`src/rtl/reg_write_arbiter_pkg.sv`:
```
`default_nettype none
// ============================================================================
// Module      : reg_write_arbiter_pkg
// Description : Shared types and constants for the register write arbiter.
// Revision    : 1.0 - initial release
// ============================================================================
package reg_write_arbiter_pkg;

    // Width of the completed-write counter.
    localparam int c_wr_cnt_w = 16;

    // Sequencer states: grant search, single-cycle enable, single-cycle ack.
    typedef enum logic [1:0] {
        IDLE  = 2'd0,
        WRITE = 2'd1,
        ACK   = 2'd2
    } arb_state_t;

    // Grant-id width for a given requester count.
    function automatic int calc_idw(input int nreq);
        return $clog2(nreq);
    endfunction

endpackage
`default_nettype wire

```
`src/rtl/reg_write_arbiter_if.sv`:
```
`default_nettype none
// ============================================================================
// Module      : reg_write_arbiter_if
// Description : Requester/register-side bus of the register write arbiter.
//               master = requesting datapath side, slave = arbiter side.
// Revision    : 1.0 - initial release
// ============================================================================
interface reg_write_arbiter_if
    import reg_write_arbiter_pkg::*;
#(
    parameter int N    = 64,
    parameter int NREQ = 4,
    parameter int IDW  = calc_idw(NREQ)
) ();

    logic [NREQ-1:0]       req;
    logic [NREQ*N-1:0]     data_in;
    logic                  reg_e;
    logic [N-1:0]          reg_data;
    logic [NREQ-1:0]       ack;
    logic [IDW-1:0]        gnt_id;
    logic                  busy;
    logic [c_wr_cnt_w-1:0] wr_count;

    modport master (
        output req, data_in,
        input  reg_e, reg_data, ack, gnt_id, busy, wr_count
    );

    modport slave (
        input  req, data_in,
        output reg_e, reg_data, ack, gnt_id, busy, wr_count
    );

endinterface
`default_nettype wire

```
`src/rtl/reg_write_arbiter_rr_priority_pick.sv`:
```
`default_nettype none
// ============================================================================
// Module      : rr_priority_pick
// Description : Combinational rotating-priority search. Returns the first
//               set request found starting at ptr and wrapping modulo NREQ.
// Revision    : 1.0 - initial release
// ============================================================================
module rr_priority_pick #(
    parameter int NREQ = 4,
    parameter int IDW  = 2
) (
    input  logic [NREQ-1:0] req,
    input  logic [IDW-1:0]  ptr,
    output logic            valid,
    output logic [IDW-1:0]  winner
);

    // Walk from the farthest offset back to ptr so the closest hit is written last.
    always_comb begin
        int idx;
        idx    = 0;
        valid  = 1'b0;
        winner = '0;
        for (int i = NREQ - 1; i >= 0; i--) begin
            idx = int'(ptr) + i;
            if (idx >= NREQ) begin
                idx = idx - NREQ;
            end
            if (req[idx[IDW-1:0]]) begin
                valid  = 1'b1;
                winner = idx[IDW-1:0];
            end
        end
    end

endmodule
`default_nettype wire

```
`src/rtl/reg_write_arbiter.sv`:
```
`default_nettype none
// ============================================================================
// Module      : reg_write_arbiter
// Description : Round-robin write arbiter/sequencer for a shared enable-loaded
//               register. Grants one requester, pulses reg_e for one cycle,
//               then returns a one-cycle ack. All outputs are registered.
// Revision    : 1.0 - initial release
// ============================================================================
module reg_write_arbiter
    import reg_write_arbiter_pkg::*;
#(
    parameter int N    = 64,
    parameter int NREQ = 4,
    parameter int IDW  = calc_idw(NREQ)
) (
    input  logic               CLK,
    input  logic               R,
    reg_write_arbiter_if.slave bus
);

    arb_state_t            r_state;
    arb_state_t            w_state_nxt;

    logic                  r_reg_e;
    logic [N-1:0]          r_reg_data;
    logic [NREQ-1:0]       r_ack;
    logic [IDW-1:0]        r_gnt_id;
    logic                  r_busy;
    logic [c_wr_cnt_w-1:0] r_wr_count;
    logic [IDW-1:0]        r_ptr;

    logic                  w_reg_e_nxt;
    logic [N-1:0]          w_reg_data_nxt;
    logic [NREQ-1:0]       w_ack_nxt;
    logic [IDW-1:0]        w_gnt_nxt;
    logic                  w_busy_nxt;
    logic [c_wr_cnt_w-1:0] w_cnt_nxt;
    logic [IDW-1:0]        w_ptr_nxt;

    logic                  w_valid;
    logic [IDW-1:0]        w_win;
    logic [N-1:0]          w_slices [NREQ];

    // Unpack the per-requester data lanes so the winner can index them directly.
    for (genvar g = 0; g < NREQ; g++) begin : g_slice
        assign w_slices[g] = bus.data_in[g*N +: N];
    end

    rr_priority_pick #(
        .NREQ (NREQ),
        .IDW  (IDW)
    ) u_pick (
        .req    (bus.req),
        .ptr    (r_ptr),
        .valid  (w_valid),
        .winner (w_win)
    );

    // Next-state and next-output decode; requests are only looked at in IDLE.
    always_comb begin
        w_state_nxt    = r_state;
        w_reg_e_nxt    = 1'b0;
        w_reg_data_nxt = r_reg_data;
        w_ack_nxt      = '0;
        w_gnt_nxt      = r_gnt_id;
        w_busy_nxt     = r_busy;
        w_cnt_nxt      = r_wr_count;
        w_ptr_nxt      = r_ptr;
        case (r_state)
            IDLE: begin
                if (w_valid) begin
                    w_gnt_nxt      = w_win;
                    w_reg_data_nxt = w_slices[w_win];
                    w_reg_e_nxt    = 1'b1;
                    w_busy_nxt     = 1'b1;
                    w_state_nxt    = WRITE;
                end
            end
            WRITE: begin
                w_ack_nxt   = {{(NREQ-1){1'b0}}, 1'b1} << r_gnt_id;
                w_state_nxt = ACK;
            end
            ACK: begin
                w_busy_nxt  = 1'b0;
                w_ptr_nxt   = (r_gnt_id == IDW'(NREQ - 1)) ? '0 : r_gnt_id + 1'b1;
                w_cnt_nxt   = r_wr_count + c_wr_cnt_w'(1);
                w_state_nxt = IDLE;
            end
            default: begin
                w_busy_nxt  = 1'b0;
                w_state_nxt = IDLE;
            end
        endcase
    end

    // State register; reset abandons any write in progress.
    always_ff @(posedge CLK or negedge R) begin
        if (!R) begin
            r_state <= IDLE;
        end else begin
            r_state <= w_state_nxt;
        end
    end

    // Output and pointer registers; reset clears reg_e without waiting for a clock.
    always_ff @(posedge CLK or negedge R) begin
        if (!R) begin
            r_reg_e    <= 1'b0;
            r_reg_data <= '0;
            r_ack      <= '0;
            r_gnt_id   <= '0;
            r_busy     <= 1'b0;
            r_wr_count <= '0;
            r_ptr      <= '0;
        end else begin
            r_reg_e    <= w_reg_e_nxt;
            r_reg_data <= w_reg_data_nxt;
            r_ack      <= w_ack_nxt;
            r_gnt_id   <= w_gnt_nxt;
            r_busy     <= w_busy_nxt;
            r_wr_count <= w_cnt_nxt;
            r_ptr      <= w_ptr_nxt;
        end
    end

    assign bus.reg_e    = r_reg_e;
    assign bus.reg_data = r_reg_data;
    assign bus.ack      = r_ack;
    assign bus.gnt_id   = r_gnt_id;
    assign bus.busy     = r_busy;
    assign bus.wr_count = r_wr_count;

endmodule
`default_nettype wire

```
`src/flat_wrapper.sv`:
```
// flat-port wrapper written by rule: the top's interface ports become plain ports
module reg_write_arbiter_flat import reg_write_arbiter_pkg::*;
#(
    parameter int N    = 64,
    parameter int NREQ = 4,
    parameter int IDW  = calc_idw(NREQ)
)
  (CLK, R, bus_req, bus_data_in, bus_reg_e, bus_reg_data, bus_ack, bus_gnt_id, bus_busy, bus_wr_count);
  reg_write_arbiter_if #(.N(N), .NREQ(NREQ), .IDW(IDW)) bus_i ();
  input  logic CLK;
  input  logic R;
  input wire logic [$bits(bus_i.req)-1:0] bus_req;
  input wire logic [$bits(bus_i.data_in)-1:0] bus_data_in;
  output wire logic [$bits(bus_i.reg_e)-1:0] bus_reg_e;
  output wire logic [$bits(bus_i.reg_data)-1:0] bus_reg_data;
  output wire logic [$bits(bus_i.ack)-1:0] bus_ack;
  output wire logic [$bits(bus_i.gnt_id)-1:0] bus_gnt_id;
  output wire logic [$bits(bus_i.busy)-1:0] bus_busy;
  output wire logic [$bits(bus_i.wr_count)-1:0] bus_wr_count;
  assign bus_i.req = bus_req;
  assign bus_i.data_in = bus_data_in;
  assign bus_reg_e = bus_i.reg_e;
  assign bus_reg_data = bus_i.reg_data;
  assign bus_ack = bus_i.ack;
  assign bus_gnt_id = bus_i.gnt_id;
  assign bus_busy = bus_i.busy;
  assign bus_wr_count = bus_i.wr_count;
  reg_write_arbiter #(.N(N), .NREQ(NREQ), .IDW(IDW)) u_core (.CLK(CLK), .R(R), .bus(bus_i));
endmodule
```
`config.mk`:
```
export PLATFORM = ihp-sg13g2
export DESIGN_NAME = reg_write_arbiter_flat
export DESIGN_NICKNAME = d
export VERILOG_FILES = /design/src/rtl/reg_write_arbiter_pkg.sv /design/src/rtl/reg_write_arbiter_if.sv /design/src/rtl/reg_write_arbiter_rr_priority_pick.sv /design/src/rtl/reg_write_arbiter.sv /design/src/flat_wrapper.sv
export SDC_FILE = /design/constraint.sdc
export NUM_CORES = 1
export LEC_CHECK = 0
export BUFFER_PORTS_ARGS = -buffer_cell sg13g2_buf_2
export CAP_MARGIN = 20
export CORE_ASPECT_RATIO = 1.2
export CORE_MARGIN = 17
export CORE_UTILIZATION = 50
export CTS_CLUSTER_DIAMETER = 30
export DETAILED_ROUTE_END_ITERATION = 12
export PLACE_DENSITY = 0.81
export SLEW_MARGIN = 30
export SYNTH_ARGS = -nofsm -noshare
export SYNTH_HDL_FRONTEND = slang
export SYNTH_SLANG_ARGS = --single-unit
```
`constraint.sdc`:
```
create_clock -name CLK -period 1.56 [get_ports CLK]
set_input_delay 0.156 -clock CLK [delete_from_list [all_inputs] [get_ports CLK]]
set_output_delay 0.156 -clock CLK [all_outputs]
set_load 0.03 [all_outputs]
```
## Word-level counts from Yosys, hierarchy flattened

Index checks and enable logic that the tools add are counted.

- Bits in registers: 92
- Input bits: 262
- Output and inout port bits: 88
- Word-level logic and storage cells: 67

- Add/subtract/negate cells: 9
- $lt $le $gt $ge: 9
- Equal/unequal tests: 4
- Shifts and indexed selects: 1
- Multiplexer cells: 31
- Bitwise operators: 2
- Reductions and logical operators: 3

Operators by type and width:

| cell | number |
|---|---|
| $bmux 64 s2 | 1 |
| $mux 64 | 2 |
| $mux 2 | 10 |
| $add 16x1->16 const B | 1 |
| $ge 3x3->1 const B | 4 |
| $lt 2x3->1 const B | 4 |
| $mux 1 | 11 |
| $bmux 1 s2 | 4 |
| $sub 2x1->2 const B | 4 |
| $add 2x2->3 const B | 2 |
| $eq 2x2->1 const B | 2 |
| $mux 4 | 1 |
| $pmux 2 s2 | 1 |
| $reduce_and 2->1 | 2 |
| $shl 1x2->4 const A | 1 |
| $add 2x1->3 const B | 1 |
| $ge 2x3->1 const B | 1 |
| $not 2->3 | 1 |
| $add 2x1->2 const B | 1 |
| $eq 2x1->1 const B | 1 |
| $logic_not 2->1 | 1 |
| $ne 2x2->1 const B | 1 |
| $pmux 1 s2 | 1 |
| $not 1->1 | 1 |

## Depth between registers and ports, before layout

Gate-level depths: netlist (run 1).

- Depth in word-level cells: 13
- Mapped depth: 10
- Mapped depth without buffers: 5

## Modules after synthesis

Synthesis (run 1) repeated with hierarchy kept, for this count alone.

- Cell total of the unflattened synthesis: 316
- Area, all modules: 9160.9 sq um

Modules (own cells, without submodules):

| module | instances | cells an instance | area each (sq um) | sequential area each (sq um) |
|---|---|---|---|---|
| reg_write_arbiter | 1 | 304 | 9030.3 | 4507.0 |
| rr_priority_pick | 1 | 12 | 130.6 | 0.0 |

## Least setup slack after synthesis (run 1)

OpenSTA, ideal clock, no wires.

- Path type: reg2reg
- From: reg u_core.r_wr_count[0] (netlist: u_core.bus.wr_count[0])
- To: reg u_core.r_wr_count[12] (netlist: u_core.bus.wr_count[12])
- Setup time: 0.126 ns
- Arrival time: 1.249 ns
- Data required time: 1.434 ns
- Setup slack: 0.184 ns
- Stages on the path, launching flop included: 6
- Buffers on the path: 0
- Period minus slack after synthesis: 1.376 ns
- Path through: dfrbpq_1 > nand4_1 > nor4_2 > and4_2 > and3_1 > xor2_1

- Cells in the longest elaborated chain, start to end: 1

Ends and longest elaborated chain:

| what | RTL line | RTL |
|---|---|---|
| from (decl) | reg_write_arbiter.sv:29 | `logic [c_wr_cnt_w-1:0] r_wr_count;` |
| from (signal assigned) | reg_write_arbiter.sv:121 | `r_wr_count <= w_cnt_nxt;` |
| $add 16x1->16 | reg_write_arbiter.sv:86 | `w_cnt_nxt = r_wr_count + c_wr_cnt_w'(1);` |

Every way passes these cells.
A chain may end at the register's enable or synchronous reset.

## Worst setup path in the final report (run 1)

- From: reg u_core.r_ptr[1]
- To: reg u_core.r_reg_data[3] (netlist: u_core.bus.reg_data[3])

- Cells in the longest elaborated chain, start to end: 13
- Elaborated cells between the ends (all ways): 36
- Those cells by class: add/sub (7); order compare (4); mux (23); bitwise (1); reduce/logical (1)

Ends and longest elaborated chain:

| what | RTL line | RTL |
|---|---|---|
| from (decl) | reg_write_arbiter.sv:30 | `logic [IDW-1:0] r_ptr;` |
| from (signal assigned) | reg_write_arbiter.sv:122 | `r_ptr <= w_ptr_nxt;` |
| $add 2x2->3 | reg_write_arbiter_rr_priority_pick.sv:25 | `idx = int'(ptr) + i;` |
| $ge 3x3->1 / $sub 2x1->2 (equally long branches) | reg_write_arbiter_rr_priority_pick.sv:26, reg_write_arbiter_rr_priority_pick.sv:27 |  |
| $mux 2 | reg_write_arbiter_rr_priority_pick.sv:26 | `if (idx >= NREQ) begin` |
| $bmux 1 s2 | reg_write_arbiter_rr_priority_pick.sv:29 | `if (req[idx[IDW-1:0]]) begin` |
| $mux 1 (not written as such) | reg_write_arbiter_rr_priority_pick.sv:29 |  |
| $mux 2 (4 in series) | reg_write_arbiter_rr_priority_pick.sv:29 |  |
| $not 2->3 (not written as such) | reg_write_arbiter.sv:73 | `w_reg_data_nxt = w_slices[w_win];` |
| $bmux 64 s2 | reg_write_arbiter.sv:73 |  |
| $mux 64 (not written as such) (2 in series) | reg_write_arbiter.sv:73 |  |
| to (signal assigned) | reg_write_arbiter.sv:117 | `r_reg_data <= w_reg_data_nxt;` |
| to (decl) | reg_write_arbiter.sv:25 | `logic [N-1:0] r_reg_data;` |

Parallel ways exist; a longest one is shown, timed or not. The select of a mux whose other input is x is not followed.

==> results of run 1 <==
## cells by family (layout without fill, tap and decap cells)
family,Yosys count,in the layout
buffers and inverters,131,591
muxes,1,1
and+or+nand+nor,556,556
DFF,92,92
xor gates and xnor gates,17,17
AOI/OAI and AO/OA,137,137
## area by class of cell
cell class,count,area (um^2)
Clock inverter,4,21.8
Sequential cell,92,4510
Clock buffer,17,749
Multi-Input combinational cell,711,7270
Inverter,9,50.8
Fill cell,1276,7210
Timing Repair Buffer,561,4930
## through the flow
step	worst slack (ns)	std cells	total power, mW	utilization
final	0.141	1394	13.7	0.709
after global routing	0.0217	1394	14.4	0.709
after CTS	0.0679	1394	13.7	0.708
after detailed placement	0.0236	1373	11.3	0.677
after global placement	0.125	1373	11.2	0.677
after floorplan	0.184	934	8.83	-
## cells in the mapped netlist, drive strengths merged, types with 6 or more instances
cell,count,area share
a21o,65,0.064
a221oi,65,0.074
buf,122,0.077
dfrbpq,92,0.35
inv,9,0.0038
nand2,140,0.079
nand3,6,0.0042
nand4,259,0.22
nor2,68,0.039
nor2b,67,0.047
xnor2,12,0.014
## critical path: cells and delay by family (launching register included)
family                 cells  cell delay, ns
buffers and inverters      2            0.33
flip-flops                 1            0.21
multiplexers               1            0.18
AND/OR/NAND/NOR            4            0.57
## metal layers
layer   routed length [um]  up-vias  track usage
Metal5                  59        -            0
Metal4                3500        6      0.00860
Metal3               18600      534        0.221
Metal2               21300     4336        0.384
Metal1                   -     4506            -
## state kept, by name, indices dropped and copies added, names as in the netlist
| name | flops |
|---|---|
| u_core.bus.gnt_id | 2 |
| u_core.bus.reg_data | 64 |
| u_core.bus.wr_count | 16 |
| u_core.r_ptr | 2 |
| u_core.r_state | 2 |
| u_core.bus.ack | 4 |
| u_core.bus.busy | 1 |
| u_core.bus.reg_e | 1 |
## power groups by stage
stage,combinational (mW),sequential (mW),clock (mW)
final,6.39,5.01,2.32
after detailed placement,6.30,5.02,0
after global routing,6.92,5.07,2.43
after CTS,6.33,5.00,2.33
after global placement,6.16,5.00,0
after floorplan,3.07,5.77,0
## layout by cell type, fill, tap and decap left out
master           count
sg13g2_a21o_1       65
sg13g2_a21oi_1       2
sg13g2_a221oi_1     65
sg13g2_and3_1        2
sg13g2_and4_2        1
sg13g2_buf_1       177
sg13g2_buf_16       16
sg13g2_buf_2       367
sg13g2_buf_4         9
sg13g2_buf_8         9
sg13g2_dfrbpq_1     92
sg13g2_inv_1        12
sg13g2_inv_2         1
sg13g2_mux2_1        1
sg13g2_nand2_1     140
sg13g2_nand2b_1      4
sg13g2_nand3_1       6
sg13g2_nand4_1     259
sg13g2_nor2_1       68
sg13g2_nor2b_1      67
sg13g2_nor3_1        3
sg13g2_nor4_1        1
sg13g2_nor4_2        1
sg13g2_o21ai_1       5
sg13g2_or2_1         3
sg13g2_or3_1         1
sg13g2_xnor2_1      12
sg13g2_xor2_1        5
## final timing paths
kind                                                       endpoint  slack [ns]  depth (start not counted)
worst max-delay path             u_core.bus.reg_data[3]$_DFFE_PN0P_        0.14                          7
worst min-delay path            u_core.bus.reg_data[20]$_DFFE_PN0P_        0.08                          3
worst max register to register   u_core.bus.reg_data[3]$_DFFE_PN0P_        0.14                          7
worst min register to register   u_core.bus.wr_count[3]$_DFFE_PN0P_        0.29                          1
max in group asynchronous       u_core.bus.reg_data[42]$_DFFE_PN0P_        0.92                          3
min in group asynchronous       u_core.bus.wr_count[11]$_DFFE_PN0P_        0.10                          1
==> flow_metrics.py, run 1 <==
metrics = {
    "final_layout": {
        "layout_cell_area_excl_fill_mm2": 0.0175,
        "fin_nets": 1654,
        "syn2layout_area_growth_pct": 36.8,
        "insertedDiodeCount": 0,
        "post_route_cells_drive_above_1_share": 0.290,
    },
    "route": {
        "drc": 0,
        "drtAntennaViolNets": 0,
        "route.detailed.vias_per_inst": 6.73,
        "drt-initial-drc-count": 938,
        "wl_mm": 43.4,
        "routed_wl_per_cell_um": 31.1,
        "drt-pass1-iter-count": 5,
        "vias": 9382,
    },
    "floorplan": {
        "dieWidth_um": 180,
        "starting_density_of_the_core": 0.518,
        "die_area_mm2": 0.0377,
        "tapcell.inserted": 0,
        "ios": 350,
        "floorplan.core_area_mm2": 0.0247,
        "row_count": 45,
        "die_y_um": 209,
    },
    "power_and_ir_drop": {
        "net-switching-power_mw": 5.18,
        "clock_power_share": 0.169,
        "combinational_group_share_of_total_power": 0.465,
        "power_per_cell_area_mw_per_mm2": 783,
        "seqPwrFrac": 0.365,
        "switching_share": 0.378,
        "peakVddDrop_mv": 10.1,
        "p_leak_nw": 554,
        "power_report.internal_total_mw": 8.54,
    },
    "sta": {
        "max_freq_ghz": 0.705,
        "final_max_slew_viol_count": 0,
        "tightest_slew_ns": 0.264,
        "timing.final.crit_share": 0.909,
        "post-route-min-period_ns": 1.42,
        "grt_setup_unrepaired": "no",
        "tns_ns": 0,
        "fanout_violations": 1,
        "hold_ws_ns": 0.0761,
        "slew_headroom": 0.895,
        "number_of_endpoints_failing_setup_at_the_final_stage": 0,
        "finalHoldViolCount": 0,
        "worst_clock_skew_ns": 0.00952,
    },
    "logic_synthesis": {
        "yosys_most_used_dff": "sg13g2_dfrbpq_1",
        "synth_comb_area_leader": "simple AND/OR/NAND/NOR gates",
        "synth-seq-cells": 92,
        "synth.area.mux_share": 0.00142,
        "synth-compound-area-share": 0.143,
        "syn-instance-count": 934,
        "synth-seq-area-share": 0.352,
        "post_synth_and_or_nand_nor_area_fraction": 0.404,
        "syn_area_per_cell_um2": 13.7,
        "syn_area_mm2": 0.0128,
        "synth_cell_types": 26,
        "synthXorXnorAreaFrac": 0.0193,
        "mappedNetlistNets": 1196,
        "synth_warnings": 1,
    },
    "placed_design": {
        "place.gp.congestion": 0.600,
        "post-dp-hpwl_mm": 36.0,
        "io_buffers": 349,
        "placed_area_mm2": 0.0168,
    },
    "worst_setup_path": {
        "critical_path.endpoint_type": "register",
        "worst_ep_required_time_ns": 1.73,
        "criticalPathCategory": "register to register",
        "worst_setup_path_start_kind": "register",
        "critical_path.max_stage_delay_ns": 0.21,
        "worstPathArrival_ns": 1.59,
        "critPathMaxFanout": 8,
        "cp_cell_sequence": "mux2_1 -> nand2b_1 -> and3_1 -> buf_4 -> buf_1 -> nand4_1 -> nand4_1",
        "critical_path.startpoint": "u_core.r_ptr[1]$_DFFE_PN0P_",
        "critPathMostFrequentCell": "sg13g2_nand4_1",
        "timing.rr.start": "u_core.r_ptr[1]$_DFFE_PN0P_",
        "cpMaxStageDelayCell": "sg13g2_dfrbpq_1",
    },
    "worst_hold_path": {
        "hold_start": "bus_data_in[20]",
        "min-delay-path-class": "input pin to register",
    },
    "global_routing": {
        "grt_util_all_layers": 0.148,
        "grt_pass1_vias": 8953,
        "global_route_wire_length_before_repair_mm": 64.7,
        "grt_antenna_before_repair": 0,
        "grt_max_degree": 17,
        "global_route.overflow_total": 0,
    },
    "clock_network": {
        "h-tree-depth": 4,
        "cts.repair_timing.setup_buffer_count": 0,
        "cts-resized-gates": 0,
        "clock-root-buffer": "sg13g2_buf_8",
        "cts_buffer_depth": 2,
        "ctsHoldBuffers": 0,
        "cts_num_sinks": 92,
        "clk_pin_slew_worst_paths_ns": 0.03,
        "clk-insertion-delay-late_ns": 0.30,
        "cts_made_buffers": 17,
        "tritoncts": "done",
    },
    "run": {
        "drv_cap": 0,
    },
    "status": {
        "outcome": "finished with violations",
        "violated_checks": "fanout limit",
    },
}
Note: power is estimated with default switching activity, not from simulation.
==> run 2, diff against run 1 <==
--- a/config.mk
+++ b/config.mk
@@ -9,11 +9,12 @@
 export CAP_MARGIN = 20
 export CORE_ASPECT_RATIO = 1.2
 export CORE_MARGIN = 17
-export CORE_UTILIZATION = 50
+export CORE_UTILIZATION = 45
 export CTS_CLUSTER_DIAMETER = 30
 export DETAILED_ROUTE_END_ITERATION = 12
 export PLACE_DENSITY = 0.81
 export SLEW_MARGIN = 30
 export SYNTH_ARGS = -nofsm -noshare
 export SYNTH_HDL_FRONTEND = slang
+export SYNTH_HIERARCHICAL = 1
 export SYNTH_SLANG_ARGS = --single-unit
==> constraint.sdc (replaced) <==
create_clock -name CLK -period 1.47 [get_ports CLK]
set_input_delay 0.147 -clock CLK [delete_from_list [all_inputs] [get_ports CLK]]
set_output_delay 0.147 -clock CLK [all_outputs]
set_load 0.03 [all_outputs]
==> run 2 against run 1 <==
Net effect:
- the run ends with fanout limit, setup timing unresolved
- global-route usage is 4.1 points lower
- design area down 22%
- sequential share of layout area is 7.4 points higher
- sequential cell count is the same
- highest routed layer unchanged
==> flow_metrics.py, run 2 <==
metrics = {
    "clock_network": {
        "cts_buffer_depth": 2,
        "clk-insertion-delay-late_ns": 0.29,
        "tritoncts": "done",
        "cts_made_buffers": 17,
        "clk_pin_slew_worst_paths_ns": 0.03,
        "cts_num_sinks": 92,
        "clock-root-buffer": "sg13g2_buf_8",
        "h-tree-depth": 4,
    },
    "sta": {
        "worst_clock_skew_ns": 0.00536,
        "hold_ws_ns": 0.121,
        "fanout_violations": 1,
        "grt_setup_unrepaired": "yes",
        "timing.final.ws_setup_ns": -0.000787,
        "number_of_endpoints_failing_setup_at_the_final_stage": 1,
        "final_max_slew_viol_count": 0,
        "post-route-min-period_ns": 1.47,
        "tightest_slew_ns": 0.267,
        "tns_ns": -0.000787,
        "slew_headroom": 0.894,
        "finalHoldViolCount": 0,
        "timing.final.crit_share": 1.00,
        "max_freq_ghz": 0.680,
    },
    "final_layout": {
        "insertedDiodeCount": 0,
        "multi_input_area_mm2": 0.00436,
        "finish.cell_count_without_fillers": 733,
        "largest_reg_flops": 64,
        "most_frequent_standard_cell_in_the_layout_excluding_fill_and_tap_cells": "sg13g2_buf_2",
        "layout_cell_area_excl_fill_mm2": 0.0136,
        "fillers": 838,
        "syn2layout_area_growth_pct": 48.7,
        "post_route_cells_drive_above_1_share": 0.554,
        "most_frequent_cells_in_the_layout": "sg13g2_buf_2 (366), sg13g2_dfrbpq_1 (91), sg13g2_mux2_1 (65)",
        "fin_nets": 993,
        "post-route-util": 0.695,
        "layout.area.seq_mm2": 0.00451,
    },
    "global_routing": {
        "grt_util_all_layers": 0.107,
        "grt_pass1_vias": 4576,
        "use_metal2": 0.266,
        "gr-max-usage-layer": "Metal2",
        "global_route_wire_length_before_repair_mm": 36.6,
        "use_metal3": 0.171,
        "grtUsagemetal4": 0,
        "global_route.overflow_total": 0,
        "grt_max_degree": 17,
        "grt_antenna_before_repair": 0,
    },
    "logic_synthesis": {
        "syn_area_mm2": 0.00916,
        "synth_cell_types": 25,
        "synth_warnings": 5,
        "ys_top_cells_by_count": "sg13g2_dfrbpq_1 (92), sg13g2_mux2_1 (65), sg13g2_mux4_1 (64)",
        "netlist.area_leader.share": 0.492,
        "mappedNetlistNets": 578,
        "syn-instance-count": 316,
        "most_numerous_cell_in_the_yosys_netlist": "sg13g2_dfrbpq_1",
        "netlist_top_cells_area": "sg13g2_dfrbpq_1 (49%), sg13g2_mux4_1 (27%), sg13g2_mux2_1 (13%), sg13g2_xnor2_1 (2.1%), sg13g2_buf_2 (0.89%)",
        "yosys_most_used_dff": "sg13g2_dfrbpq_1",
        "synth-seq-area-share": 0.492,
        "synth-seq-cells": 92,
        "syn_area_per_cell_um2": 29.0,
        "synth_top_area_cell": "sg13g2_dfrbpq_1",
    },
    "worst_setup_path": {
        "timing.critical_path.max_delay_family": "buffers and inverters",
        "timing.rr.start": "u_core/r_ptr[1]$_DFFE_PN0P_",
        "worst_setup_path_start_kind": "register",
        "critical_path.endpoint_type": "register",
        "critPathMaxFanout": 8,
        "critical_path.n_buffers_inverters": 3,
        "setup.reg_to_reg.worst_slack_ns": -0.0008,
        "worst_ep_required_time_ns": 1.64,
        "criticalPathCategory": "register to register",
        "reg2regPathDepth": 8,
        "worstPathArrival_ns": 1.64,
        "cpMaxStageDelayCell": "sg13g2_dfrbpq_2",
        "critical_path.max_stage_delay_ns": 0.23,
        "critPathMostFrequentCell": "sg13g2_buf_1",
        "cp_cell_sequence": "nor2b_2 -> a21oi_2 -> a221oi_1 -> buf_1 -> buf_4 -> buf_1 -> mux4_1 -> mux2_1",
        "crit-reg2reg-capture": "u_core/bus.reg_data[42]$_DFFE_PN0P_",
    },
    "route": {
        "drtAntennaViolNets": 0,
        "drc": 0,
        "drt-initial-drc-count": 231,
        "wl_mm": 25.7,
        "routed_wl_per_cell_um": 35.0,
        "vias": 4218,
        "route.detailed.vias_per_inst": 5.75,
        "drt-pass1-iter-count": 4,
    },
    "power_and_ir_drop": {
        "power_mw": 13.9,
        "peakVddDrop_mv": 12.6,
        "power_per_cell_area_mw_per_mm2": 1020,
        "p_leak_nw": 506,
    },
    "floorplan": {
        "die_area_mm2": 0.0313,
        "floorplan.core_area_mm2": 0.0196,
        "ios": 350,
        "row_count": 40,
        "dieWidth_um": 164,
        "tapcell.inserted": 0,
        "die_y_um": 190,
        "starting_density_of_the_core": 0.468,
    },
    "status": {
        "violated_checks": "fanout limit, setup timing",
        "outcome": "finished with violations",
    },
    "placed_design": {
        "dpl_worst_slack_ns": -0.0391,
        "post-dp-hpwl_mm": 22.0,
        "dpl.cell_count": 698,
        "placed_area_mm2": 0.0127,
        "io_buffers": 349,
        "place.gp.congestion": 0.670,
    },
    "worst_hold_path": {
        "min-delay-path-class": "input pin to asynchronous set/reset pin",
    },
    "run": {
        "drv_cap": 0,
    },
}
-- run 2: cell types whose count changed in the layout (fill, tap and decap cells not counted), sizes merged, moves of 5 or more --
cell    change
inv         -5
a21o       -65
nor2b      -66
mux2       +64
nand4     -254
buf       -141
mux4       +64
a221oi     -63
nor2       -63
nand2     -131
-- run 2: kinds of logic after synthesis --
group	share of synthesized area
multiplexers	0.395
flip-flops	0.492
AND/OR/NAND/NOR	0.0436
buffers and inverters	0.0325
XOR/XNOR	0.0269
AO/OA/AOI/OAI	0.0101
-- run 2: layer usage --
metal / part of all wire / routed length (um) / up-vias
Metal1: - / - / 2215
Metal2: 0.53 / 13700 / 1915
Metal3: 0.45 / 11500 / 86
Metal4: 0.017 / 436 / 2
Metal5: 0.00039 / 10 / -
-- run 2: power breakdown --
part	internal (mW)	switching, mW
Clock	1.63	0.720
Sequential	4.95	0.430
Combinational	3.44	2.70
-- run 2: cell type report --
class / instances / area share
inverter: 4 / 0.00160
clock inverter: 4 / 0.00160
sequential: 92 / 0.331
multi-input combinational: 196 / 0.320
clock buffer: 17 / 0.0550
timing repair buffer: 420 / 0.290
-- run 2: worst max-delay path by stage --
| stage | from | to | cells past startpoint |
|---|---|---|---|
| 2_1_floorplan | u_core/r_ptr[1]$_DFFE_PN0P_ | u_core/bus.reg_data[0]$_DFFE_PN0P_ | 7 |
| 3_3_place_gp | bus_req[3] | u_core/bus.reg_data[1]$_DFFE_PN0P_ | 8 |
| 3_5_place_dp | bus_req[3] | u_core/bus.reg_data[4]$_DFFE_PN0P_ | 8 |
| 4_1_cts | u_core/r_ptr[1]$_DFFE_PN0P_ | u_core/bus.reg_data[39]$_DFFE_PN0P_ | 8 |
| 5_1_grt | u_core/r_ptr[1]$_DFFE_PN0P_ | u_core/bus.reg_data[54]$_DFFE_PN0P_ | 8 |
| 6_report | u_core/r_ptr[1]$_DFFE_PN0P_ | u_core/bus.reg_data[42]$_DFFE_PN0P_ | 8 |
-- run 2: timing repair --
item | CTS | global route
hold buffers | 0 | 0
setup buffers | 4 | 10
endpoints found under the setup margin | 42 | 20
resized for setup | 2 | 7
pin swaps | 2 | 1
